The PDK used here is ASAP7 with modified .lib files: the timing, capacitance and power values were changed, while the .lef, .gds and wire RC files are unchanged. All results below are for the modified .lib, and differ from what the original PDK gives.

<file path="src/rtl/pipa_axis_sync_if.sv">
// Per-axis PIPA bundle: raw IMU pulses and control strobes in, counter requests
// and window classification out.
interface pipa_axis_sync_if;
  logic PIPGp;
  logic PIPGm;
  logic F5ASB2;
  logic CNTACK;
  logic GOJAM;
  logic CCH33;
  logic PIPP;
  logic PIPM;
  logic NOP;
  logic NOM;
  logic BOTH;
  logic MISS;
  logic PIPAFL;
  logic PIPOVF;

  modport master (
    output PIPGp, PIPGm, F5ASB2, CNTACK, GOJAM, CCH33,
    input  PIPP, PIPM, NOP, NOM, BOTH, MISS, PIPAFL, PIPOVF
  );

  modport slave (
    input  PIPGp, PIPGm, F5ASB2, CNTACK, GOJAM, CCH33,
    output PIPP, PIPM, NOP, NOM, BOTH, MISS, PIPAFL, PIPOVF
  );
endinterface

</file>
<file path="src/rtl/pipa_axis_sync.sv">
// Single-axis PIPA pulse conditioner: synchronises plus/minus pulse trains, classifies
// each F5ASB2 window, queues counter requests and raises sticky fail/overflow alarms.
module pipa_axis_sync #(
  parameter int FAIL_LIMIT = 4,
  parameter int PEND_W     = 2
) (
  input  logic             CLOCK,
  input  logic             rst,
  pipa_axis_sync_if.slave  bus
);

  localparam logic [3:0]        FAIL_LIM = 4'(FAIL_LIMIT);
  localparam logic [PEND_W-1:0] PEND_MAX = {PEND_W{1'b1}};
  localparam logic [PEND_W-1:0] PEND_ONE = PEND_W'(1);

  logic              p_s1_q, p_s2_q, p_prev_q;
  logic              m_s1_q, m_s2_q, m_prev_q;
  logic              seen_p_q, seen_p_d, seen_m_q, seen_m_d;
  logic              nop_q, nop_d, nom_q, nom_d, both_q, both_d, miss_q, miss_d;
  logic [PEND_W-1:0] pend_p_q, pend_p_d, pend_m_q, pend_m_d;
  logic [3:0]        fail_q, fail_d;
  logic              afl_q, afl_d, ovf_q, ovf_d;

  logic edge_p, edge_m, win_p, win_m;
  logic strobe, ack_p, ack_m, enq_p, enq_m;

  always_comb begin
    edge_p = p_s2_q & ~p_prev_q;
    edge_m = m_s2_q & ~m_prev_q;
    win_p  = seen_p_q | edge_p;
    win_m  = seen_m_q | edge_m;
    // GOJAM swallows any coincident strobe or acknowledge
    strobe = bus.F5ASB2 & ~bus.GOJAM;
    ack_p  = bus.CNTACK & ~bus.GOJAM & (pend_p_q != '0);
    ack_m  = bus.CNTACK & ~bus.GOJAM & (pend_p_q == '0) & (pend_m_q != '0);
    enq_p  = strobe & win_p & ~win_m;
    enq_m  = strobe & win_m & ~win_p;

    seen_p_d = win_p;
    seen_m_d = win_m;
    nop_d    = nop_q;
    nom_d    = nom_q;
    both_d   = both_q;
    miss_d   = miss_q;
    pend_p_d = pend_p_q;
    pend_m_d = pend_m_q;
    fail_d   = fail_q;
    afl_d    = afl_q;
    ovf_d    = ovf_q;

    if (strobe) begin
      seen_p_d = 1'b0;
      seen_m_d = 1'b0;
      nop_d    = ~win_p;
      nom_d    = ~win_m;
      both_d   = win_p & win_m;
      miss_d   = ~win_p & ~win_m;
      if (win_p ^ win_m)
        fail_d = 4'd0;
      else if (fail_q != 4'hF)
        fail_d = fail_q + 4'd1;
      if (fail_d == FAIL_LIM)
        afl_d = 1'b1;
    end

    case ({enq_p, ack_p})
      2'b10: if (pend_p_q == PEND_MAX) ovf_d = 1'b1; else pend_p_d = pend_p_q + PEND_ONE;
      2'b01: pend_p_d = pend_p_q - PEND_ONE;
      default: ;
    endcase
    case ({enq_m, ack_m})
      2'b10: if (pend_m_q == PEND_MAX) ovf_d = 1'b1; else pend_m_d = pend_m_q + PEND_ONE;
      2'b01: pend_m_d = pend_m_q - PEND_ONE;
      default: ;
    endcase

    if (bus.CCH33) begin
      afl_d  = 1'b0;
      ovf_d  = 1'b0;
      fail_d = 4'd0;
    end
    if (bus.GOJAM) begin
      seen_p_d = 1'b0;
      seen_m_d = 1'b0;
      pend_p_d = '0;
      pend_m_d = '0;
      fail_d   = 4'd0;
    end
  end

  always_ff @(posedge CLOCK) begin
    if (rst) begin
      p_s1_q   <= 1'b0;
      p_s2_q   <= 1'b0;
      p_prev_q <= 1'b0;
      m_s1_q   <= 1'b0;
      m_s2_q   <= 1'b0;
      m_prev_q <= 1'b0;
      seen_p_q <= 1'b0;
      seen_m_q <= 1'b0;
      nop_q    <= 1'b0;
      nom_q    <= 1'b0;
      both_q   <= 1'b0;
      miss_q   <= 1'b0;
      pend_p_q <= '0;
      pend_m_q <= '0;
      fail_q   <= 4'd0;
      afl_q    <= 1'b0;
      ovf_q    <= 1'b0;
    end else begin
      p_s1_q   <= bus.PIPGp;
      p_s2_q   <= p_s1_q;
      p_prev_q <= p_s2_q;
      m_s1_q   <= bus.PIPGm;
      m_s2_q   <= m_s1_q;
      m_prev_q <= m_s2_q;
      seen_p_q <= seen_p_d;
      seen_m_q <= seen_m_d;
      nop_q    <= nop_d;
      nom_q    <= nom_d;
      both_q   <= both_d;
      miss_q   <= miss_d;
      pend_p_q <= pend_p_d;
      pend_m_q <= pend_m_d;
      fail_q   <= fail_d;
      afl_q    <= afl_d;
      ovf_q    <= ovf_d;
    end
  end

  assign bus.PIPP   = (pend_p_q != '0);
  assign bus.PIPM   = (pend_m_q != '0) & (pend_p_q == '0);
  assign bus.NOP    = nop_q;
  assign bus.NOM    = nom_q;
  assign bus.BOTH   = both_q;
  assign bus.MISS   = miss_q;
  assign bus.PIPAFL = afl_q;
  assign bus.PIPOVF = ovf_q;

endmodule

</file>
<file path="src/flat_wrapper.sv">
// flat-port wrapper written by rule: the top's interface ports become plain ports
module pipa_axis_sync_flat 
#(
  parameter int FAIL_LIMIT = 4,
  parameter int PEND_W     = 2
)
  (CLOCK, rst, bus_PIPGp, bus_PIPGm, bus_F5ASB2, bus_CNTACK, bus_GOJAM, bus_CCH33, bus_PIPP, bus_PIPM, bus_NOP, bus_NOM, bus_BOTH, bus_MISS, bus_PIPAFL, bus_PIPOVF);
  pipa_axis_sync_if bus_i ();
  input  logic CLOCK;
  input  logic rst;
  input wire logic [$bits(bus_i.PIPGp)-1:0] bus_PIPGp;
  input wire logic [$bits(bus_i.PIPGm)-1:0] bus_PIPGm;
  input wire logic [$bits(bus_i.F5ASB2)-1:0] bus_F5ASB2;
  input wire logic [$bits(bus_i.CNTACK)-1:0] bus_CNTACK;
  input wire logic [$bits(bus_i.GOJAM)-1:0] bus_GOJAM;
  input wire logic [$bits(bus_i.CCH33)-1:0] bus_CCH33;
  output wire logic [$bits(bus_i.PIPP)-1:0] bus_PIPP;
  output wire logic [$bits(bus_i.PIPM)-1:0] bus_PIPM;
  output wire logic [$bits(bus_i.NOP)-1:0] bus_NOP;
  output wire logic [$bits(bus_i.NOM)-1:0] bus_NOM;
  output wire logic [$bits(bus_i.BOTH)-1:0] bus_BOTH;
  output wire logic [$bits(bus_i.MISS)-1:0] bus_MISS;
  output wire logic [$bits(bus_i.PIPAFL)-1:0] bus_PIPAFL;
  output wire logic [$bits(bus_i.PIPOVF)-1:0] bus_PIPOVF;
  assign bus_i.PIPGp = bus_PIPGp;
  assign bus_i.PIPGm = bus_PIPGm;
  assign bus_i.F5ASB2 = bus_F5ASB2;
  assign bus_i.CNTACK = bus_CNTACK;
  assign bus_i.GOJAM = bus_GOJAM;
  assign bus_i.CCH33 = bus_CCH33;
  assign bus_PIPP = bus_i.PIPP;
  assign bus_PIPM = bus_i.PIPM;
  assign bus_NOP = bus_i.NOP;
  assign bus_NOM = bus_i.NOM;
  assign bus_BOTH = bus_i.BOTH;
  assign bus_MISS = bus_i.MISS;
  assign bus_PIPAFL = bus_i.PIPAFL;
  assign bus_PIPOVF = bus_i.PIPOVF;
  pipa_axis_sync #(.FAIL_LIMIT(FAIL_LIMIT), .PEND_W(PEND_W)) u_core (.CLOCK(CLOCK), .rst(rst), .bus(bus_i));
endmodule
</file>
<file path="config.mk">
export PLATFORM = asap7
export DESIGN_NAME = pipa_axis_sync_flat
export DESIGN_NICKNAME = d
export VERILOG_FILES = /design/src/rtl/pipa_axis_sync_if.sv /design/src/rtl/pipa_axis_sync.sv /design/src/flat_wrapper.sv
export SDC_FILE = /design/constraint.sdc
export NUM_CORES = 1
export LEC_CHECK = 0
export ABC_CLOCK_PERIOD_IN_PS = 260
export BC_NLDM_LIB_FILES = /design/modified/asap7sc7p5t_AO_RVT_FF_nldm_211120.lib /design/modified/asap7sc7p5t_INVBUF_RVT_FF_nldm_220122.lib /design/modified/asap7sc7p5t_OA_RVT_FF_nldm_211120.lib /design/modified/asap7sc7p5t_SIMPLE_RVT_FF_nldm_211120.lib /design/modified/asap7sc7p5t_SEQ_RVT_FF_nldm_220123.lib
export BUFFER_PORTS_ARGS = -buffer_cell BUFx4_ASAP7_75t_R
export CORE_MARGIN = 1.2
export CORE_UTILIZATION = 52
export CORNER = BC
export CTS_BUF_LIST = BUFx2_ASAP7_75t_R BUFx4_ASAP7_75t_R BUFx8_ASAP7_75t_R
export DETAILED_ROUTE_END_ITERATION = 10
export HOLD_SLACK_MARGIN = 8.0
export PLACE_DENSITY = 0.72
export SYNTH_ARGS = -nofsm -noshare
export SYNTH_HDL_FRONTEND = slang
export SYNTH_SLANG_ARGS = --single-unit
</file>
<file path="constraint.sdc">
# times in ps, capacitances in fF
create_clock -name CLOCK -period 260 [get_ports CLOCK]
set_input_delay 52 -clock CLOCK [delete_from_list [all_inputs] [get_ports CLOCK]]
set_output_delay 52 -clock CLOCK [all_outputs]
set_load 3 [all_outputs]
</file>
<file path="asap7_excerpts/config.mk">
# Some lines of asap7/config.mk
# A value set with ?= is a default, which the design's own settings replace.
export DONT_USE_CELLS          = *x1p*_ASAP7* *xp*_ASAP7*
export DONT_USE_CELLS          += SDF* ICG*
export MIN_ROUTING_LAYER       ?= M2
export MIN_CLK_ROUTING_LAYER   ?= M4
export MAX_ROUTING_LAYER       ?= M7
</file>
<file path="asap7_excerpts/tech.lef">
# Some lines of asap7/lef/asap7_tech_1x_201209.lef
LAYER M1
  TYPE ROUTING ;
  DIRECTION VERTICAL ;
  PITCH 0.036 ;
  WIDTH 0.018 ;
END M1
LAYER M2
  TYPE ROUTING ;
  DIRECTION HORIZONTAL ;
  WIDTH 0.018 ;
  PITCH 0.045 0.036 ;
END M2
LAYER M3
  TYPE ROUTING ;
  DIRECTION VERTICAL ;
  PITCH 0.036 ;
  WIDTH 0.018 ;
END M3
LAYER M4
  TYPE ROUTING ;
  DIRECTION HORIZONTAL ;
  PITCH 0.048 ;
  WIDTH 0.024 ;
END M4
LAYER M5
  TYPE ROUTING ;
  DIRECTION VERTICAL ;
  PITCH 0.048 ;
  WIDTH 0.024 ;
END M5
LAYER M6
  TYPE ROUTING ;
  DIRECTION HORIZONTAL ;
  PITCH 0.064 ;
  WIDTH 0.032 ;
END M6
LAYER M7
  TYPE ROUTING ;
  DIRECTION VERTICAL ;
  PITCH 0.064 ;
  WIDTH 0.032 ;
  TYPE ROUTING ;
  DIRECTION VERTICAL ;
END M7
# Some lines of asap7/lef/asap7sc7p5t_28_R_1x_220121a.lef
SITE asap7sc7p5t
  CLASS CORE ;
  SIZE 0.054 BY 0.270 ;
END asap7sc7p5t
</file>
<file path="asap7_excerpts/setRC.tcl">
# Some lines of asap7/setRC.tcl
# Resistance in kohm and capacitance in fF, per um of wire. Final timing uses extracted values instead.
set_layer_rc -layer M2 -resistance 4.62311E-02 -capacitance 1.84542E-01
set_layer_rc -layer M3 -resistance 3.63251E-02 -capacitance 1.53955E-01
set_layer_rc -layer M4 -resistance 2.03083E-02 -capacitance 1.89434E-01
set_layer_rc -layer M5 -resistance 1.93005E-02 -capacitance 1.71593E-01
set_layer_rc -layer M6 -resistance 1.18619E-02 -capacitance 1.76146E-01
set_layer_rc -layer M7 -resistance 1.25311E-02 -capacitance 1.47030E-01
set_wire_rc -signal -resistance 3.23151E-02 -capacitance 1.73323E-01
set_wire_rc -clock -resistance 5.13971E-02 -capacitance 1.44549E-01
</file>
<file path="asap7_excerpts/modified/cells.lib">
/* modified .lib (not the original values) */
/* An excerpt, not the whole library; the values are the modified ones that the flow read. Cells:
   for some kinds of gate, the type with the most total area after synthesis (run 1). It also covers
   part of the worst setup path after synthesis (run 1). Delay tables are given for some arcs of
   that path, cut to the rows and columns near its slews and loads. The other tables are samples,
   cut to their first index points. Units and nominal conditions, the same in each file, are given
   once. Everything else is left out. */
/* /design/modified/asap7sc7p5t_AO_RVT_FF_nldm_211120.lib (modified) */
library (asap7sc7p5t_AO_RVT_FF_nldm_211120) {
  delay_model : table_lookup;
  capacitive_load_unit (1,ff);
  leakage_power_unit : "1pW";
  time_unit : "1ps";
  voltage_unit : "1V";
  nom_voltage : 0.77;
  lu_table_template (delay_template_7x7_x1) {
    variable_1 : input_net_transition;
    variable_2 : total_output_net_capacitance;
  }
  cell (AO21x1_ASAP7_75t_R) {
    area : 0.08748;
    leakage_power () {
      value : 97.598;
    }
    pin (Y) {
      direction : output;
      function : "(A1 * A2) + (B)";
    }
    pin (A1) {
      direction : input;
      capacitance : 0.496006;
    }
    pin (A2) {
      direction : input;
      capacitance : 0.507338;
    }
    pin (B) {
      direction : input;
      capacitance : 0.50757;
    }
  }
  cell (AOI211x1_ASAP7_75t_R) {
    area : 0.17496;
    pin (Y) {
      direction : output;
      function : "(!A1 * !B * !C) + (!A2 * !B * !C)";
      timing () {
        related_pin : "A2";
        timing_sense : negative_unate;
        timing_type : combinational;
        cell_rise (delay_template_7x7_x1) {
          index_1 ("5, 10, 20");
          index_2 ("0.72, 1.44, 2.88");
          values ( \
            "12.8453, 16.6873, 24.1891", \
            "14.1307, 18.012, 25.5704", \
            "15.9402, 20.208, 27.9661" \
          );
        }
      }
    }
    pin (A1) {
      direction : input;
      capacitance : 0.732616;
    }
    pin (A2) {
      direction : input;
      capacitance : 0.7976;
    }
    pin (B) {
      direction : input;
      capacitance : 0.780058;
    }
    pin (C) {
      direction : input;
      capacitance : 0.847744;
    }
  }
}
/* /design/modified/asap7sc7p5t_INVBUF_RVT_FF_nldm_220122.lib (modified) */
library (asap7sc7p5t_INVBUF_RVT_FF_nldm_211120) {
  lu_table_template (delay_template_7x7_x1) {
    variable_1 : input_net_transition;
    variable_2 : total_output_net_capacitance;
  }
  cell (BUFx3_ASAP7_75t_R) {
    area : 0.08748;
    leakage_power () {
      value : 228.314;
    }
    pin (Y) {
      direction : output;
      function : "A";
      timing () {
        related_pin : "A";
        timing_sense : positive_unate;
        timing_type : combinational;
        cell_rise (delay_template_7x7_x1) {
          index_1 ("5, 10, 20");
          index_2 ("1.44, 2.88");
          values ( \
            "11.9471, 13.6688", \
            "13.5216, 15.2209", \
            "16.3003, 18.0199" \
          );
        }
      }
    }
    pin (A) {
      direction : input;
      capacitance : 0.742059;
    }
  }
  cell (INVx1_ASAP7_75t_R) {
    area : 0.04374;
    leakage_power () {
      value : 27.0714;
    }
    pin (Y) {
      direction : output;
      function : "!A";
      timing () {
        related_pin : "A";
        timing_sense : negative_unate;
        timing_type : combinational;
        cell_rise (delay_template_7x7_x1) {
          index_1 ("5, 10, 20");
          index_2 ("0.72, 1.44, 2.88");
          values ( \
            "6.07471, 8.38454, 12.9075", \
            "7.80342, 10.3514, 14.8541", \
            "10.2499, 13.6344, 18.9677" \
          );
        }
      }
    }
    pin (A) {
      direction : input;
      capacitance : 0.581159;
    }
  }
}
/* /design/modified/asap7sc7p5t_OA_RVT_FF_nldm_211120.lib (modified) */
library (asap7sc7p5t_OA_RVT_FF_nldm_211120) {
  lu_table_template (delay_template_7x7_x1) {
    variable_1 : input_net_transition;
    variable_2 : total_output_net_capacitance;
  }
  power_lut_template (power_template_7x7_x1) {
    variable_1 : input_transition_time;
    variable_2 : total_output_net_capacitance;
  }
  cell (OA21x2_ASAP7_75t_R) {
    area : 0.10206;
    leakage_power () {
      value : 130.232;
    }
    pin (Y) {
      direction : output;
      function : "(A1 * B) + (A2 * B)";
      timing () {
        related_pin : "A1";
        timing_sense : positive_unate;
        timing_type : combinational;
        cell_rise (delay_template_7x7_x1) {
          index_1 ("20, 40, 80");
          index_2 ("1.44, 2.88");
          values ( \
            "21.8889, 24.6439", \
            "26.4053, 29.2292", \
            "32.3997, 35.2619" \
          );
        }
      }
      internal_power () {
        related_pin : "B";
        when : "(!A1 * A2)";
        rise_power (power_template_7x7_x1) {
          index_1 ("5, 10");
          index_2 ("1.44, 2.88, 5.76");
          values ( \
            "0.216678, 0.226705, 0.237879", \
            "0.21079, 0.220152, 0.23192" \
          );
        }
      }
    }
    pin (A1) {
      direction : input;
      capacitance : 0.562705;
    }
    pin (A2) {
      direction : input;
      capacitance : 0.590126;
    }
    pin (B) {
      direction : input;
      capacitance : 0.579052;
    }
  }
}
/* /design/modified/asap7sc7p5t_SIMPLE_RVT_FF_nldm_211120.lib (modified) */
library (asap7sc7p5t_SIMPLE_RVT_FF_nldm_250407) {
  lu_table_template (delay_template_7x7) {
    variable_1 : input_net_transition;
    variable_2 : total_output_net_capacitance;
  }
  power_lut_template (power_template_7x7) {
    variable_1 : input_transition_time;
    variable_2 : total_output_net_capacitance;
  }
  cell (AND2x2_ASAP7_75t_R) {
    area : 0.08748;
    cell_leakage_power : 97.7868;
    leakage_power () {
      value : 97.7868;
    }
    pin (Y) {
      direction : output;
      function : "(A * B)";
      timing () {
        related_pin : "A";
        timing_sense : positive_unate;
        timing_type : combinational;
        cell_fall (delay_template_7x7) {
          index_1 ("40, 80, 160");
          index_2 ("1.44, 2.88");
          values ( \
            "36.3683, 39.786", \
            "47.183, 50.8859", \
            "62.7895, 66.91" \
          );
        }
      }
    }
    pin (A) {
      direction : input;
      capacitance : 0.497664;
    }
    pin (B) {
      direction : input;
      capacitance : 0.50777;
    }
  }
  cell (AND4x1_ASAP7_75t_R) {
    area : 0.10206;
    pin (Y) {
      direction : output;
      function : "(A * B * C * D)";
      timing () {
        related_pin : "D";
        timing_sense : positive_unate;
        timing_type : combinational;
        cell_fall (delay_template_7x7) {
          index_1 ("5, 10, 20, 40");
          index_2 ("0.72, 1.44");
          values ( \
            "17.3107, 20.2139", \
            "19.7903, 22.6792", \
            "24.2159, 27.1292", \
            "30.4883, 33.5225" \
          );
        }
      }
    }
    pin (A) {
      direction : input;
      capacitance : 0.578679;
    }
    pin (B) {
      direction : input;
      capacitance : 0.540196;
    }
    pin (C) {
      direction : input;
      capacitance : 0.538658;
    }
    pin (D) {
      direction : input;
      capacitance : 0.554449;
    }
  }
  cell (NAND2x1_ASAP7_75t_R) {
    area : 0.08748;
    cell_leakage_power : 82.5158;
    leakage_power () {
      value : 82.5158;
    }
    pin (Y) {
      direction : output;
      function : "(!A) + (!B)";
      timing () {
        related_pin : "A";
        timing_sense : negative_unate;
        timing_type : combinational;
        cell_rise (delay_template_7x7) {
          index_1 ("5, 10, 20");
          index_2 ("0.72, 1.44");
          values ( \
            "8.06514, 10.1475", \
            "9.76974, 11.8645", \
            "12.7861, 15.2785" \
          );
        }
      }
    }
    pin (A) {
      direction : input;
      capacitance : 0.960292;
    }
    pin (B) {
      direction : input;
      capacitance : 0.961689;
    }
  }
  cell (NOR2x1_ASAP7_75t_R) {
    area : 0.08748;
    cell_leakage_power : 48.1665;
    leakage_power () {
      value : 48.1665;
    }
    pin (Y) {
      direction : output;
      function : "(!A * !B)";
      timing () {
        related_pin : "A";
        timing_sense : negative_unate;
        timing_type : combinational;
        cell_rise (delay_template_7x7) {
          index_1 ("5, 10, 20");
          index_2 ("0.72, 1.44");
          values ( \
            "8.03138, 10.2675", \
            "9.47399, 11.7814", \
            "11.3325, 14.0836" \
          );
        }
      }
      internal_power () {
        related_pin : "B";
        rise_power (power_template_7x7) {
          index_1 ("5, 10");
          index_2 ("0.72, 1.44");
          values ( \
            "0.588605, 0.602207", \
            "0.573481, 0.584762" \
          );
        }
      }
    }
    pin (A) {
      direction : input;
      capacitance : 0.81708;
    }
    pin (B) {
      direction : input;
      capacitance : 0.828143;
    }
  }
  cell (OR3x1_ASAP7_75t_R) {
    area : 0.08748;
    cell_leakage_power : 72.8067;
    leakage_power () {
      value : 72.8067;
    }
    pin (Y) {
      direction : output;
      function : "(A) + (B) + (C)";
    }
    pin (A) {
      direction : input;
      capacitance : 0.725601;
    }
    pin (B) {
      direction : input;
      capacitance : 0.680638;
    }
    pin (C) {
      direction : input;
      capacitance : 0.717357;
    }
  }
  cell (OR4x1_ASAP7_75t_R) {
    area : 0.10206;
    pin (Y) {
      direction : output;
      function : "(A) + (B) + (C) + (D)";
      timing () {
        related_pin : "D";
        timing_sense : positive_unate;
        timing_type : combinational;
        cell_fall (delay_template_7x7) {
          index_1 ("10, 20, 40");
          index_2 ("0.72, 1.44");
          values ( \
            "35.9932, 39.9328", \
            "38.0567, 42.0071", \
            "41.3126, 45.3469" \
          );
        }
      }
    }
    pin (A) {
      direction : input;
      capacitance : 0.729192;
    }
    pin (B) {
      direction : input;
      capacitance : 0.681146;
    }
    pin (C) {
      direction : input;
      capacitance : 0.679691;
    }
    pin (D) {
      direction : input;
      capacitance : 0.699792;
    }
  }
  cell (XNOR2x2_ASAP7_75t_R) {
    area : 0.16038;
    cell_leakage_power : 257.79;
    leakage_power () {
      value : 257.79;
    }
    pin (Y) {
      direction : output;
      function : "(A * B) + (!A * !B)";
      timing () {
        related_pin : "A";
        timing_sense : non_unate;
        timing_type : combinational;
        cell_rise (delay_template_7x7) {
          index_1 ("5, 10, 20");
          index_2 ("1.44, 2.88");
          values ( \
            "23.0162, 25.533", \
            "24.2987, 26.8215", \
            "26.5433, 29.0629" \
          );
        }
      }
    }
    pin (A) {
      direction : input;
      capacitance : 0.844147;
    }
    pin (B) {
      direction : input;
      capacitance : 0.791185;
    }
  }
}
/* /design/modified/asap7sc7p5t_SEQ_RVT_FF_nldm_220123.lib (modified) */
library (asap7sc7p5t_SEQ_RVT_FF_nldm_220123) {
  lu_table_template (delay_template_7x7) {
    variable_1 : input_net_transition;
    variable_2 : total_output_net_capacitance;
  }
  power_lut_template (passive_power_template_7x1) {
    variable_1 : input_transition_time;
  }
  cell (DFFHQNx1_ASAP7_75t_R) {
    area : 0.2916;
    leakage_power () {
      value : 135.628;
    }
    pin (QN) {
      direction : output;
      function : "IQN";
      timing () {
        related_pin : "CLK";
        timing_sense : non_unate;
        timing_type : rising_edge;
        cell_fall (delay_template_7x7) {
          index_1 ("5, 10, 20");
          index_2 ("2.88, 5.76");
          values ( \
            "59.4387, 72.1085", \
            "61.6258, 74.2942", \
            "65.501, 78.1735" \
          );
        }
      }
    }
    pin (CLK) {
      direction : input;
      capacitance : 0.574211;
      internal_power () {
        when : "(!D * !QN)";
        fall_power (passive_power_template_7x1) {
          index_1 ("5, 10, 20");
          values ( \
            "0.554753, 0.550275, 0.54629" \
          );
        }
      }
    }
    pin (D) {
      direction : input;
      capacitance : 0.683485;
    }
    ff (IQN,IQNN) {
      clocked_on : "CLK";
      next_state : "!D";
    }
  }
}
</file>
Results with the modified .lib:
[Yosys cells after proc, flatten, opt, wreduce, memory -nomap -nowiden]
Index checks and enable logic that the tools add are counted.
Storage, ports and cells
  output and inout bits: 8
  bits in registers: 22
  input port bits: 8
Cells by class
  add/subtract/negate cells: 5
  mux-type cells: 11
  equal/unequal tests: 10
  bitwise logic cells: 22
  reductions and logical operators: 12
Operator list (count)
  AND 1 bit: 14
  two-way mux 4 bit: 3
  == test 2 bit, second input constant: 4
  case mux 2 bit (2 select lines): 2
  nonzero test 2 bit: 4
  AND reduction 2 bit: 3
  OR reduction 3 bit: 2
  NOT 1 bit: 5
  adder 2 x 1 -> 2 bit, second input constant: 2
  adder 4 x 1 -> 4 bit, second input constant: 1
  == test 2 x 1 -> 1 bit, second input constant: 2
  == test 4 x 3 -> 1 bit, second input constant: 1
  two-way mux 1 bit: 4
  two-way mux 2 bit: 2
  != test 2 bit, second input constant: 2
  != test 4 bit, second input constant: 1
  OR reduction 2 bit: 2
  subtractor 2 x 1 -> 2 bit, second input constant: 2
  zero test 2 bit: 1
  OR 1 bit: 2
  bitwise XOR 1 bit: 1

[Logic depth before layout (Yosys ltp)]
Gate-level depths: netlist (run 1).
  word-level depth: 9
  gate-level depth with buffers: 6

[Worst setup path after synthesis (run 1)]
OpenSTA, ideal clock, no wires.
  path type: register to register
  from: register u_core.pend_m_q[1]
  to: register u_core.pend_m_q[0]
  cell stages (with the launch flop): 6
  library setup time: 21.7 ps
  setup slack: 43.7 ps
  clock period less this slack: 216.3 ps
  data required time: 238.3 ps
  data arrival time: 194.6 ps
  buffers on the path: 0
  cell sequence: DFFHQNx1 > AND2x2 > OR4x1 > AND4x1 > AOI211x1 > OA21x2
Between the ends
  longest elaborated chain between the ends: 5
  elaborated cells between the ends (all ways): 9
  those cells by class: eq/ne (4); mux (1); bitwise (1); reduce/logical (3)
RTL lines
  start, declared: RTL line pipa_axis_sync.sv:20  | logic [PEND_W-1:0] pend_p_q, pend_p_d, pend_m_q, pend_m_d;
  start signal, assigned: RTL line pipa_axis_sync.sv:124  | pend_m_q <= pend_m_d;
  nonzero test 2 bit: RTL line pipa_axis_sync.sv:35  | ack_m = bus.CNTACK & ~bus.GOJAM & (pend_p_q == '0) & (pend_m_q != '0);
  AND 1 bit: RTL line pipa_axis_sync.sv:35
  == test 2 bit or == test 2 x 1 -> 1 bit (tied branches): RTL line pipa_axis_sync.sv:71  | case ({enq_m, ack_m})
  != test 2 bit (no line) or nonzero test 2 bit (tied branches)
  AND reduction 2 bit (no line)
Parallel ways exist; a longest one is shown, timed or not.
A chain may end at the register's enable or synchronous reset.

[Final worst setup path (run 1)]
  from: register u_core.pend_m_q[0]
  to: output bus_PIPM
Between the ends
  longest elaborated chain between the ends: 2
RTL lines
  nonzero test 2 bit: RTL line pipa_axis_sync.sv:132  | assign bus.PIPM = (pend_m_q != '0) & (pend_p_q == '0);
  AND 1 bit: RTL line pipa_axis_sync.sv:132
  end, declared: RTL line flat_wrapper.sv:18  | output wire logic [$bits(bus_i.PIPM)-1:0] bus_PIPM;
No other way between the ends.

[Use of the excerpt's cells after synthesis (run 1)]
Cells by type
  DFFHQNx1: count 22, area 6.415 µm²
  OA21x2: count 11, area 1.123 µm²
  NOR2x1: count 12, area 1.050 µm²
  AO21x1: count 11, area 0.962 µm²
  AND2x2: count 8, area 0.700 µm²
  OR3x1: count 8, area 0.700 µm²
  INVx1: count 14, area 0.612 µm²
  OR4x1: count 5, area 0.510 µm²
  AOI211x1: count 2, area 0.350 µm²
  NAND2x1: count 2, area 0.175 µm²
  XNOR2x2: count 1, area 0.160 µm²
  AND4x1: count 1, area 0.102 µm²
  BUFx3: count 1, area 0.087 µm²
  types not in the excerpt (13): count 27, area 2.931 µm²
  total: count 125, area 15.878 µm²

[Worst setup path after synthesis (run 1), arc by arc]
OpenSTA, ideal clock, no wires.
Start of the path
  path type: register to register
  launch clock arrival: 0.0 ps
Arc by arc
  DFFHQNx1: timing arc CLK to QN, edge in and out rise to fall, input slew 0.0 ps, load 4.00 fF, cell delay 62.2 ps
  AND2x2: timing arc A to Y, edge in and out fall to fall, input slew 42.9 ps, load 1.53 fF, cell delay 37.4 ps
  OR4x1: timing arc D to Y, edge in and out fall to fall, input slew 12.6 ps, load 0.54 fF, cell delay 35.6 ps
  AND4x1: timing arc D to Y, edge in and out fall to fall, input slew 12.8 ps, load 1.36 fF, cell delay 23.6 ps
  AOI211x1: timing arc A2 to Y, edge in and out fall to rise, input slew 13.9 ps, load 0.56 fF, cell delay 13.9 ps
  OA21x2: timing arc A1 to Y, edge in and out rise to rise, input slew 27.0 ps, load 0.68 fF, cell delay 22.0 ps
At the end point
  data arrival time: 194.6 ps
  data required time: 238.3 ps
  setup slack: 43.7 ps

Results with the modified .lib:
==> results of run 1 <==
==> cell type report <==
cell class	count	area share (%)
Multi-Input combinational cell	85	45.7
Sequential cell	22	34.4
Timing Repair Buffer	15	8.20
Tap cell	38	5.94
Inverter	16	4.14
Clock buffer	3	1.17
Clock inverter	1	0.469
==> layer usage <==
layer | share of wire (%) | GRT usage, % | up-vias
M7 | 0 | 0 | -
M6 | 0 | 0 | 0
M5 | 2.3 | 1.40 | 0
M4 | 10 | 2.66 | 8
M3 | 48 | 10.7 | 53
M2 | 39 | 12.2 | 583
M1 | - | - | 464
==> through the flow <==
stage | hold slack [ps] | util [%] | setup slack [ps] | cells
after floorplan | 44.6 | - | 43.7 | 125
after global routing | 26.0 | 66.7 | 17.7 | 180
after CTS | 25.0 | 66.7 | 24.5 | 180
final | 25.3 | 66.7 | 24.2 | 180
after detailed placement | 45.8 | 65.6 | 36.4 | 176
after global placement | 44.8 | 65.6 | 40.8 | 176
==> power groups by stage <==
stage	combinational (W)	sequential [W]	clock, W
after detailed placement	0.0000271	0.000104	0
final	0.0000270	0.000100	0.0000568
after global placement	0.0000269	0.000104	0
after CTS	0.0000271	0.000100	0.0000583
after floorplan	0.0000195	0.000104	0
after global routing	0.0000286	0.000100	0.0000614
==> worst max-delay path, cell delays in order (launching register included) <==
cell and delay, ps:
DFFHQNx1 78, AND2x2 35, NOR2x1 9, BUFx4 23
==> kinds of logic (layout without fill, tap and decap cells) <==
kind of cell,count (synthesis),after routing
simple gates,49,49
compound gates,35,35
flops,22,22
buf+inv,18,35
xor+xnor,1,1
==> final timing paths <==
check / startpoint / to / slack (ps)
min reg2reg: u_core.m_s1_q / u_core.m_s2_q / 46
max: u_core.pend_m_q[0] / bus_PIPM / 24
min: rst / u_core.p_s2_q / 25
max reg2reg: u_core.pend_p_q[0] / u_core.bus.PIPOVF / 39
==> synthesized netlist by cell type, drive strengths merged, types with 3 or more instances <==
library cell	count	share of area [%]
NOR2	12	6.6
NAND2	3	2.0
OA21	11	7.1
OR4	5	3.2
OR2	4	2.2
OR3	8	4.4
AND2	8	4.4
DFFHQN	22	40
AOI21	6	4.4
INV	16	4.9
AO21	11	6.1
AND3	5	2.8
==> registers in the layout, summed over array words and instances (netlist names) <==
name               cells
u_core.bus.BOTH        1
u_core.seen_m_q        1
u_core.bus.NOP         1
u_core.m_s1_q          1
u_core.p_s2_q          1
u_core.fail_q          4
u_core.pend_p_q        2
u_core.p_s1_q          1
u_core.bus.PIPOVF      1
u_core.seen_p_q        1
u_core.m_prev_q        1
u_core.bus.PIPAFL      1
u_core.m_s2_q          1
u_core.pend_m_q        2
u_core.bus.MISS        1
u_core.p_prev_q        1
u_core.bus.NOM         1
==> cells in the final DEF, fill, tap and decap left out <==
cell type and instances:
OR2x2 4, OR3x1 8, OA211x2 1, NAND2x2 1
OR4x1 5, AOI211x1 2, INVx4 1, DFFHQNx1 22
AND4x1 1, OA21x2 11, INVx1 14, BUFx2 3
AO21x1 11, AOI21x1 6, NOR2x1 12, AND3x1 5
BUFx4 15, OR5x1 2, NAND2x1 2, AND5x1 1
OA31x2 1, OA22x2 1, INVx5 1, OAI21x1 2
XNOR2x2 1, INVx2 1, AND2x2 8
==> flow_summary.rst, run 1 <==
.. list-table::
   :header-rows: 1

   * - Metric
     - Value
   * - Sequential-to-total area share from yosys stat
     - 40.4%
   * - Slew Limit Fails
     - 0
   * - Number of placed I/O pins
     - 16
   * - Total Routing Usage GR
     - 5.53%
   * - Internal cell power
     - 0.000122 W
   * - Max-slew headroom
     - 81.9%
   * - Synthesized Nets
     - 133
   * - Simple-gate share of the synthesized area
     - 28.5%
   * - Fraction of power consumed by combinational cells
     - 14.7%
   * - Worst Skew
     - 4.32 ps
   * - Required time reported for the critical path endpoint
     - 208 ps
   * - Floorplan die area
     - 62.8 sq um
   * - Total non-filler cell area in the finished layout
     - 18.7 sq um
   * - CTS-repair resized insts
     - 0
   * - Switching component of the power
     - 0.0000620 W
   * - Total count of hold-check failures in the final report
     - 0
   * - Area fraction in compound gates after synthesis
     - 24.2%
   * - VDD IR-drop max
     - 5830 uV
   * - First-pass GRT wire length
     - 440 um
   * - Iteration count of the initial detailed-routing pass
     - 3
   * - YS warnings
     - 1
   * - WL per Instance
     - 1.46 um
   * - Routed wire length
     - 263 um
   * - Initial cell density of the core
     - 56.7%
   * - Drc violations
     - 0
   * - Number of stages on the worst hold path
     - 2
   * - Transition time of the tightest slew-check pin
     - 57.9 ps
   * - Main combinational cell family by area after synthesis
     - simple AND/OR/NAND/NOR gates
   * - Mapped Avg Cell Area
     - 0.127 sq um
   * - Vias per Instance
     - 6.16
   * - Placed standard-cell area
     - 18.4 sq um
   * - Mapped cell area
     - 15.9 sq um
   * - Synthesized instance count
     - 125
   * - Vertical die dimension
     - 7.93 um
   * - Reg2Reg Depth
     - 4
   * - Overall overflow remaining after global route
     - 0
   * - M2 layer wirelength in the final routing
     - 102 um
   * - Count of vias placed by the detailed router
     - 1108
   * - # fillers
     - 155
   * - Net count reported at finish
     - 151
   * - Share of post-route cells with drive strength above 1
     - 34.5%
   * - Root buffer cell
     - BUFx2
   * - Type of the setup path with the least slack
     - register to primary output
   * - Share of the clock period used by the worst path
     - 90.7%
   * - M4 WL post-DR
     - 27 um
   * - Final estimated routing congestion in global placement
     - 0.486
   * - Width of the die
     - 7.93 um
   * - Vias in the first global route
     - 1020
   * - Switching fraction of total power
     - 33.7%
   * - HPWL reported at the end of detailed placement
     - 203 um
   * - Number of unique standard cell types used by synthesis
     - 26
   * - Primary flip-flop cell chosen by synthesis mapping
     - DFFHQNx1
   * - Clock share of power
     - 30.8%
   * - Final min period
     - 236 ps
   * - Outcome
     - completed
   * - Cell leakage power
     - 12.5 nW
   * - Number of buffers inserted during clock tree synthesis
     - 3
   * - Cell Pwr Density
     - 9860 nW/um^2
   * - Buffers from clock root to sink, at most
     - 2
   * - Category of the worst setup path capture point
     - primary output
   * - Sequential cell area
     - 6.42 sq um
   * - Initial drt markers
     - 7
   * - Placeable core region
     - 28.0 sq um
   * - Synthesized-area fraction occupied by adder cells
     - 0%
   * - Setup TNS
     - 0 ps
   * - Xor/xnor cell area share of the yosys netlist
     - 1.01%
   * - Port-buffer cells
     - 15
   * - Maximum fanout encountered on the critical timing path
     - 6
   * - Antenna Nets Post-Route
     - 0
   * - Share of power burned in registers
     - 54.5%
   * - Post-layout power
     - 0.000184 W
   * - Worst Hold Class
     - primary input to register
   * - Count of state elements after synthesis
     - 22
   * - Antenna cells
     - 0
   * - Number of buffers inserted by hold repair at cts
     - 0
   * - Maximum clock rate
     - 4.24 GHz
   * - Proportion of synthesized flip-flops having asynchronous set or reset
     - 0%
   * - Number of placement rows
     - 19
   * - Synth-to-layout area growth
     - 17.5%
   * - Clk pin slew, worst setup/hold paths
     - 33 ps
   * - CTS HTree Levels
     - 1
   * - Count of final setup violators
     - 0
   * - WL M3
     - 126 um
   * - Clock latency of the later-clocked register in the worst-skew pair
     - 39 ps
   * - Number of violations of the max-capacitance limit
     - 0
   * - Area of the multi-input gates
     - 8.53 sq um
   * - TritonCTS clock tree
     - done
   * - Signal arrival time at the worst endpoint
     - 184 ps
   * - Unrepaired setup endpoints after global routing
     - false
   * - Buffers inserted during post-CTS setup optimization
     - 0
   * - Number of clock sinks seen by CTS
     - 22
   * - Pin count of the biggest net entering global routing
     - 15
   * - Startpoint type of the worst setup path
     - register
Note: power is estimated with default switching activity, not from simulation.
==> run 2, diff against run 1 <==
Settings changed: SETUP_SLACK_MARGIN set to 30.0.
Results with the modified .lib:
==> flow_summary.rst, run 2 (synthesis results as in run 1) <==
.. list-table::
   :header-rows: 1

   * - Metric
     - Value
   * - Most frequent standard cell in the layout excluding fill and tap cells
     - DFFHQNx1
   * - Setup TNS
     - 0 ps (unchanged)
   * - WL per Instance
     - 1.47 um (+0.43%)
   * - Floorplan die area
     - 62.8 sq um (unchanged)
   * - Count of final setup violators
     - 0 (unchanged)
   * - HPWL reported at the end of detailed placement
     - 203 um (unchanged)
   * - Slew Limit Fails
     - 0 (unchanged)
   * - Cell leakage power
     - 14.0 nW (+12%)
   * - Signal arrival time at the worst endpoint
     - 250 ps (+66 ps)
   * - Critical path's largest stage delay
     - 66 ps (-12 ps)
   * - TritonCTS clock tree
     - done
   * - VDD IR-drop max
     - 5920 uV (+1.5%)
   * - Worst Hold Class
     - primary input to register
   * - Type of the setup path with the least slack
     - register to register
   * - Routed wire length
     - 270 um (+2.7%)
   * - Clock share of power
     - 31.1% (+0.3 points)
   * - Number of placement rows
     - 19 (unchanged)
   * - Final min period
     - 223 ps (-12.7 ps)
   * - Largest registers
     - u_core.fail_q: 4 flops, u_core.pend_m_q: 2 flops, u_core.pend_p_q: 2 flops
   * - Iteration count of the initial detailed-routing pass
     - 3 (unchanged)
   * - Internal cell power
     - 0.000122 W (about the same)
   * - Number of placed I/O pins
     - 16 (unchanged)
   * - Required time reported for the critical path endpoint
     - 287 ps (+79 ps)
   * - Total count of hold-check failures in the final report
     - 0 (unchanged)
   * - Total Routing Usage GR
     - 5.76% (+0.23 points)
   * - Unrepaired setup endpoints after global routing
     - false
   * - Pin count of the biggest net entering global routing
     - 15 (unchanged)
   * - Placeable core region
     - 28.0 sq um (unchanged)
   * - Final Non-Filler Cells
     - 184 (+2.2%)
   * - Outcome
     - completed
   * - Vertical die dimension
     - 7.93 um (unchanged)
   * - Maximum clock rate
     - 4.48 GHz (+5.7%)
   * - Initial drt markers
     - 11 (+4)
   * - Drc violations
     - 0 (unchanged)
   * - WHS
     - 25.7 ps (+0.386 ps)
   * - Port-buffer cells
     - 15 (unchanged)
   * - Category of the worst setup path capture point
     - register
   * - Cell Pwr Density
     - 9670 nW/um^2 (-2.0%)
   * - Number of clock sinks seen by CTS
     - 22 (unchanged)
   * - Antenna Nets Post-Route
     - 0 (unchanged)
   * - Crit-path cells
     - BUFx3, NAND2x1, AND5x1, OR4x1, OR3x1, AOI21x1
   * - Number of flip-flops in the largest register
     - 4 (unchanged)
   * - Worst Skew
     - 3.30 ps (-1.02 ps)
   * - First-pass GRT wire length
     - 459 um (+4.3%)
   * - Top reg by flops
     - u_core.fail_q
   * - Switching fraction of total power
     - 33.9% (+0.21 points)
   * - Max-slew headroom
     - 84.6% (+2.7 points)
   * - Share of post-route cells with drive strength above 1
     - 38.4% (+3.8 points)
   * - Gate family responsible for the most delay along the worst path
     - simple AND/OR/NAND/NOR gates
   * - Maximum fanout encountered on the critical timing path
     - 5 (-1)
   * - Number of buffers inserted during clock tree synthesis
     - 3 (unchanged)
   * - Startpoint type of the worst setup path
     - register
   * - Count of vias placed by the detailed router
     - 1132 (+2.2%)
   * - Clk pin slew, worst setup/hold paths
     - 32 ps (-2 ps)
   * - Vias per Instance
     - 6.15 (about the same)
   * - Commonest cells after routing, fill and taps aside
     - DFFHQNx1 (19), BUFx4 (15), INVx1 (14)
   * - Transition time of the tightest slew-check pin
     - 49.2 ps (-8.71 ps)
   * - Number of violations of the max-capacitance limit
     - 0 (unchanged)
   * - Width of the die
     - 7.93 um (unchanged)
   * - CTS HTree Levels
     - 1 (unchanged)
   * - Switching component of the power
     - 0.0000627 W (+1.0%)
   * - Total instance count after detailed placement
     - 176 (unchanged)
   * - Antenna cells
     - 0 (unchanged)
   * - Post-layout power
     - 0.000185 W (+0.40%)
   * - Crit path buffers/inverters
     - 1 (unchanged)
   * - Share of the clock period used by the worst path
     - 85.8% (-4.9 points)
   * - Vias in the first global route
     - 1048 (+2.7%)
   * - Net count reported at finish
     - 155 (+2.6%)
   * - Clock latency of the later-clocked register in the worst-skew pair
     - 38 ps (about the same)
   * - Fraction of power consumed by combinational cells
     - 14.7% (about the same)
   * - Initial cell density of the core
     - 56.7% (unchanged)
   * - Share of power burned in registers
     - 54.2% (-0.3 points)
   * - Synth-to-layout area growth
     - 20.4%
   * - Buffers from clock root to sink, at most
     - 2 (unchanged)
   * - Slowest stage cell on the critical path
     - DFFHQNx2
   * - Root buffer cell
     - BUFx2
   * - Final estimated routing congestion in global placement
     - 0.486 (unchanged)
   * - Overall overflow remaining after global route
     - 0 (unchanged)
==> run 2: power by group through the flow <==
stage / sequential, W / combinational, W / clock, W
floorplan: 0.000104 / 0.0000195 / 0
global placement: 0.000104 / 0.0000269 / 0
detailed placement: 0.000104 / 0.0000271 / 0
CTS: 0.000100 / 0.0000273 / 0.0000583
global route: 0.000100 / 0.0000288 / 0.0000614
finish: 0.000100 / 0.0000272 / 0.0000574
==> run 2: cell type report <==
cell class / count / area [sq um]
clock buffer: 3 / 0.219
clock inverter: 1 / 0.0875
fill: 154 / 8.86
inverter: 16 / 0.773
multi-input combinational: 85 / 8.53
sequential: 22 / 6.46
tap: 38 / 1.11
timing repair buffer: 19 / 1.94
==> run 2: final timing paths <==
kind | startpoint | endpoint | slack (ps) | depth (start not counted)
setup / recovery | u_core.pend_m_q[0] | u_core.bus.PIPOVF | 37 | 6
hold / removal | rst | u_core.m_prev_q | 26 | 2
setup reg to reg | u_core.pend_m_q[0] | u_core.bus.PIPOVF | 37 | 6
hold reg to reg | u_core.m_s1_q | u_core.m_s2_q | 46 | 1
==> run 2: timing repair <==
item / 4_1_cts / 5_1_grt
setup endpoints to repair: 1 / 1
gates resized for setup: 3 / 0
hold buffers: 0 / 0
setup buffers: 3 / 1
==> run 2: per-layer routing <==
layer / track usage (%) / wire (um) / up-vias
M1: - / - / 472
M2: 12.7 / 104 / 597
M3: 11.3 / 133 / 55
M4: 2.66 / 25 / 8
M5: 1.40 / 6 / 0
M6: 0 / 0 / 0
M7: 0 / 0 / -
==> run 2: metrics by stage <==
step | util, % | setup slack, ps | cell area, sq um
finish | 68.3 | 37.0 | 19.1
floorplan | - | 43.7 | 15.9
CTS | 67.8 | 30.7 | 19.0
global route | 68.3 | 30.5 | 19.1
global placement | 65.6 | 40.8 | 18.4
detailed placement | 65.6 | 36.4 | 18.4
==> run 3, diff against run 2 <==
Settings changed: CELL_PAD_IN_SITES_DETAIL_PLACEMENT set to 2, CELL_PAD_IN_SITES_GLOBAL_PLACEMENT set to 2, CORE_UTILIZATION 52 to 38, PLACE_DENSITY 0.72 to 0.8.
Results with the modified .lib:
==> flow_summary.rst, run 3 (synthesis results as in run 1) <==
.. list-table::
   :header-rows: 1

   * - Metric
     - Value
   * - Port-buffer cells
     - 15 (unchanged)
   * - Buffers from clock root to sink, at most
     - 2 (unchanged)
   * - Number of placed I/O pins
     - 16 (unchanged)
   * - Outcome
     - completed
   * - Antenna Nets Post-Route
     - 0 (unchanged)
   * - Crit path setup slack, layout
     - 38.4 ps (+1.49 ps)
   * - Top reg by flops
     - u_core.fail_q
   * - Max-slew headroom
     - 83.7% (-0.90 points)
   * - Number of buffers inserted by hold repair at cts
     - 0 (unchanged)
   * - # fillers
     - 270 (+75%)
   * - Iteration count of the initial detailed-routing pass
     - 2 (-1)
   * - Number of clock sinks seen by CTS
     - 22 (unchanged)
   * - Final min period
     - 222 ps (-1.49 ps)
   * - Maximum clock rate
     - 4.51 GHz (+0.67%)
   * - Placeable core region
     - 39.6 sq um (+41%)
   * - Count of vias placed by the detailed router
     - 1139 (+0.62%)
   * - Most frequent standard cell in the layout excluding fill and tap cells
     - DFFHQNx1
   * - Number of placement rows
     - 23 (+4)
   * - Net count reported at finish
     - 158 (+1.9%)
   * - Floorplan die area
     - 78.6 sq um (+25%)
   * - Clk pin slew, worst setup/hold paths
     - 34 ps (+3 ps)
   * - Commonest cells after routing, fill and taps aside
     - DFFHQNx1 (20), INVx1 (14), BUFx4 (14)
   * - Cell leakage power
     - 14.6 nW (+4.3%)
   * - Type of the setup path with the least slack
     - register to register
   * - Initial drt markers
     - 32 (+21)
   * - Maximum fanout encountered on the critical timing path
     - 5 (unchanged)
   * - Slew Limit Fails
     - 0 (unchanged)
   * - Vias per Instance
     - 5.84 (-5.1%)
   * - Share of post-route cells with drive strength above 1
     - 39.6% (+1.2 points)
   * - VDD IR-drop max
     - 2230 uV (-62%)
   * - Transition time of the tightest slew-check pin
     - 52.1 ps (+2.87 ps)
   * - Startpoint type of the worst setup path
     - register
   * - Cell Pwr Density
     - 9490 nW/um^2 (-1.8%)
   * - Number of flip-flops in the largest register
     - 4 (unchanged)
   * - Worst Skew
     - 3.86 ps (+0.561 ps)
   * - Crit path buffers/inverters
     - 0 (-1)
   * - Required time reported for the critical path endpoint
     - 284 ps (-3 ps)
   * - Share of the clock period used by the worst path
     - 85.2% (-0.57 points)
   * - TritonCTS clock tree
     - done
   * - Root buffer cell
     - BUFx2
   * - Category of the worst setup path capture point
     - register
   * - Number of violations of the max-capacitance limit
     - 0 (unchanged)
   * - HPWL reported at the end of detailed placement
     - 244 um (+20%)
   * - Overall overflow remaining after global route
     - 0 (unchanged)
   * - Vias in the first global route
     - 1203 (+15%)
   * - Slowest stage cell on the critical path
     - DFFHQNx2
   * - Critical path's largest stage delay
     - 79 ps (+13 ps)
   * - Setup TNS
     - 0 ps (unchanged)
   * - Total count of hold-check failures in the final report
     - 0 (unchanged)
   * - Total Routing Usage GR
     - 5.72% (-0.041 points)
   * - WL per Instance
     - 1.74 um (+18%)
   * - Largest registers
     - u_core.fail_q: 4 flops, u_core.pend_m_q: 2 flops, u_core.pend_p_q: 2 flops
   * - Antenna cells
     - 0 (unchanged)
   * - Pin count of the biggest net entering global routing
     - 15 (unchanged)
   * - Placement-stage worst setup slack
     - 36.1 ps (-0.268 ps)
   * - Final estimated routing congestion in global placement
     - 0.482 (-0.78%)
   * - Initial cell density of the core
     - 40.1% (-17 points)
   * - Crit-path cells
     - AND5x1, OR4x1, OR3x1, AOI21x1
   * - CTS HTree Levels
     - 1 (unchanged)
   * - Worst Hold Class
     - primary input to register
   * - Area of the multi-input gates
     - 8.59 sq um (+0.68%)
   * - Synth-to-layout area growth
     - 23.5%
   * - Unrepaired setup endpoints after global routing
     - true
   * - Routed wire length
     - 339 um (+26%)
   * - First-pass GRT wire length
     - 575 um (+25%)
   * - Drc violations
     - 0 (unchanged)
   * - Vertical die dimension
     - 8.86 um (+12%)
   * - Count of final setup violators
     - 0 (unchanged)
   * - Number of buffers inserted during clock tree synthesis
     - 3 (unchanged)
   * - Signal arrival time at the worst endpoint
     - 245 ps (-5 ps)
   * - Width of the die
     - 8.86 um (+12%)
   * - Gate family responsible for the most delay along the worst path
     - simple AND/OR/NAND/NOR gates
   * - Sequential cell area
     - 6.44 sq um (-0.23%)
   * - Clock latency of the later-clocked register in the worst-skew pair
     - 39 ps (about the same)
## run 3: cell count changes in the layout (fill, tap and decap cells not counted), sizes merged
cell / previous run / this run
BUF: 22 / 25
## run 3: per-layer routing
metal	track usage (%)	wire length [um]	part of all wire (%)	vias to the layer above
M1	-	-	-	478
M2	12.6	140	41	624
M3	11.5	174	51	28
M4	2.31	19	5.6	9
M5	1.20	5	1.5	0
M6	0	0	0	0
M7	0	0	0	-
## run 3: cell type report
| type | instances | area share, % |
|---|---|---|
| inverter | 16 | 3.94 |
| multi-input combinational | 85 | 43.8 |
| clock buffer | 3 | 1.12 |
| sequential | 22 | 32.9 |
| timing repair buffer | 22 | 11.0 |
| clock inverter | 1 | 0.446 |
| tap | 46 | 6.84 |
## run 3: path summary, 6_finish.rpt
check                                   startpoint                 to  slack, ps  cells past startpoint
worst min register to register       u_core.p_s1_q      u_core.p_s2_q         48                      1
worst min-delay path                           rst    u_core.p_prev_q         25                      2
worst max register to register  u_core.pend_p_q[0]  u_core.bus.PIPOVF         38                      4
worst max-delay path            u_core.pend_p_q[0]  u_core.bus.PIPOVF         38                      4
## run 3: timing repair
item / CTS / global route
endpoints found under the setup margin: 1 / 2
setup buffers: 6 / 1
pin swaps: 0 / 2
resized for setup: 2 / 2
## run 3: where the power goes
part | internal [W] | total (W) | switching (W)
logic | 0.0000114 | 0.0000277 | 0.0000163
registers | 0.0000987 | 0.000100 | 0.00000148
clock network | 0.0000121 | 0.0000582 | 0.0000461
## run 3: through the flow
stage	hold slack [ps]	util [%]	power (W)	cells	instance area (sq um)
5_1_grt	24.8	49.6	0.000194	195	19.6
6_report	25.0	49.6	0.000186	195	19.6
4_1_cts	25.7	49.2	0.000187	194	19.4
3_5_place_dp	45.5	47.0	0.000132	184	18.6
2_1_floorplan	44.6	-	0.000123	125	15.9
3_3_place_gp	44.8	47.0	0.000131	184	18.6
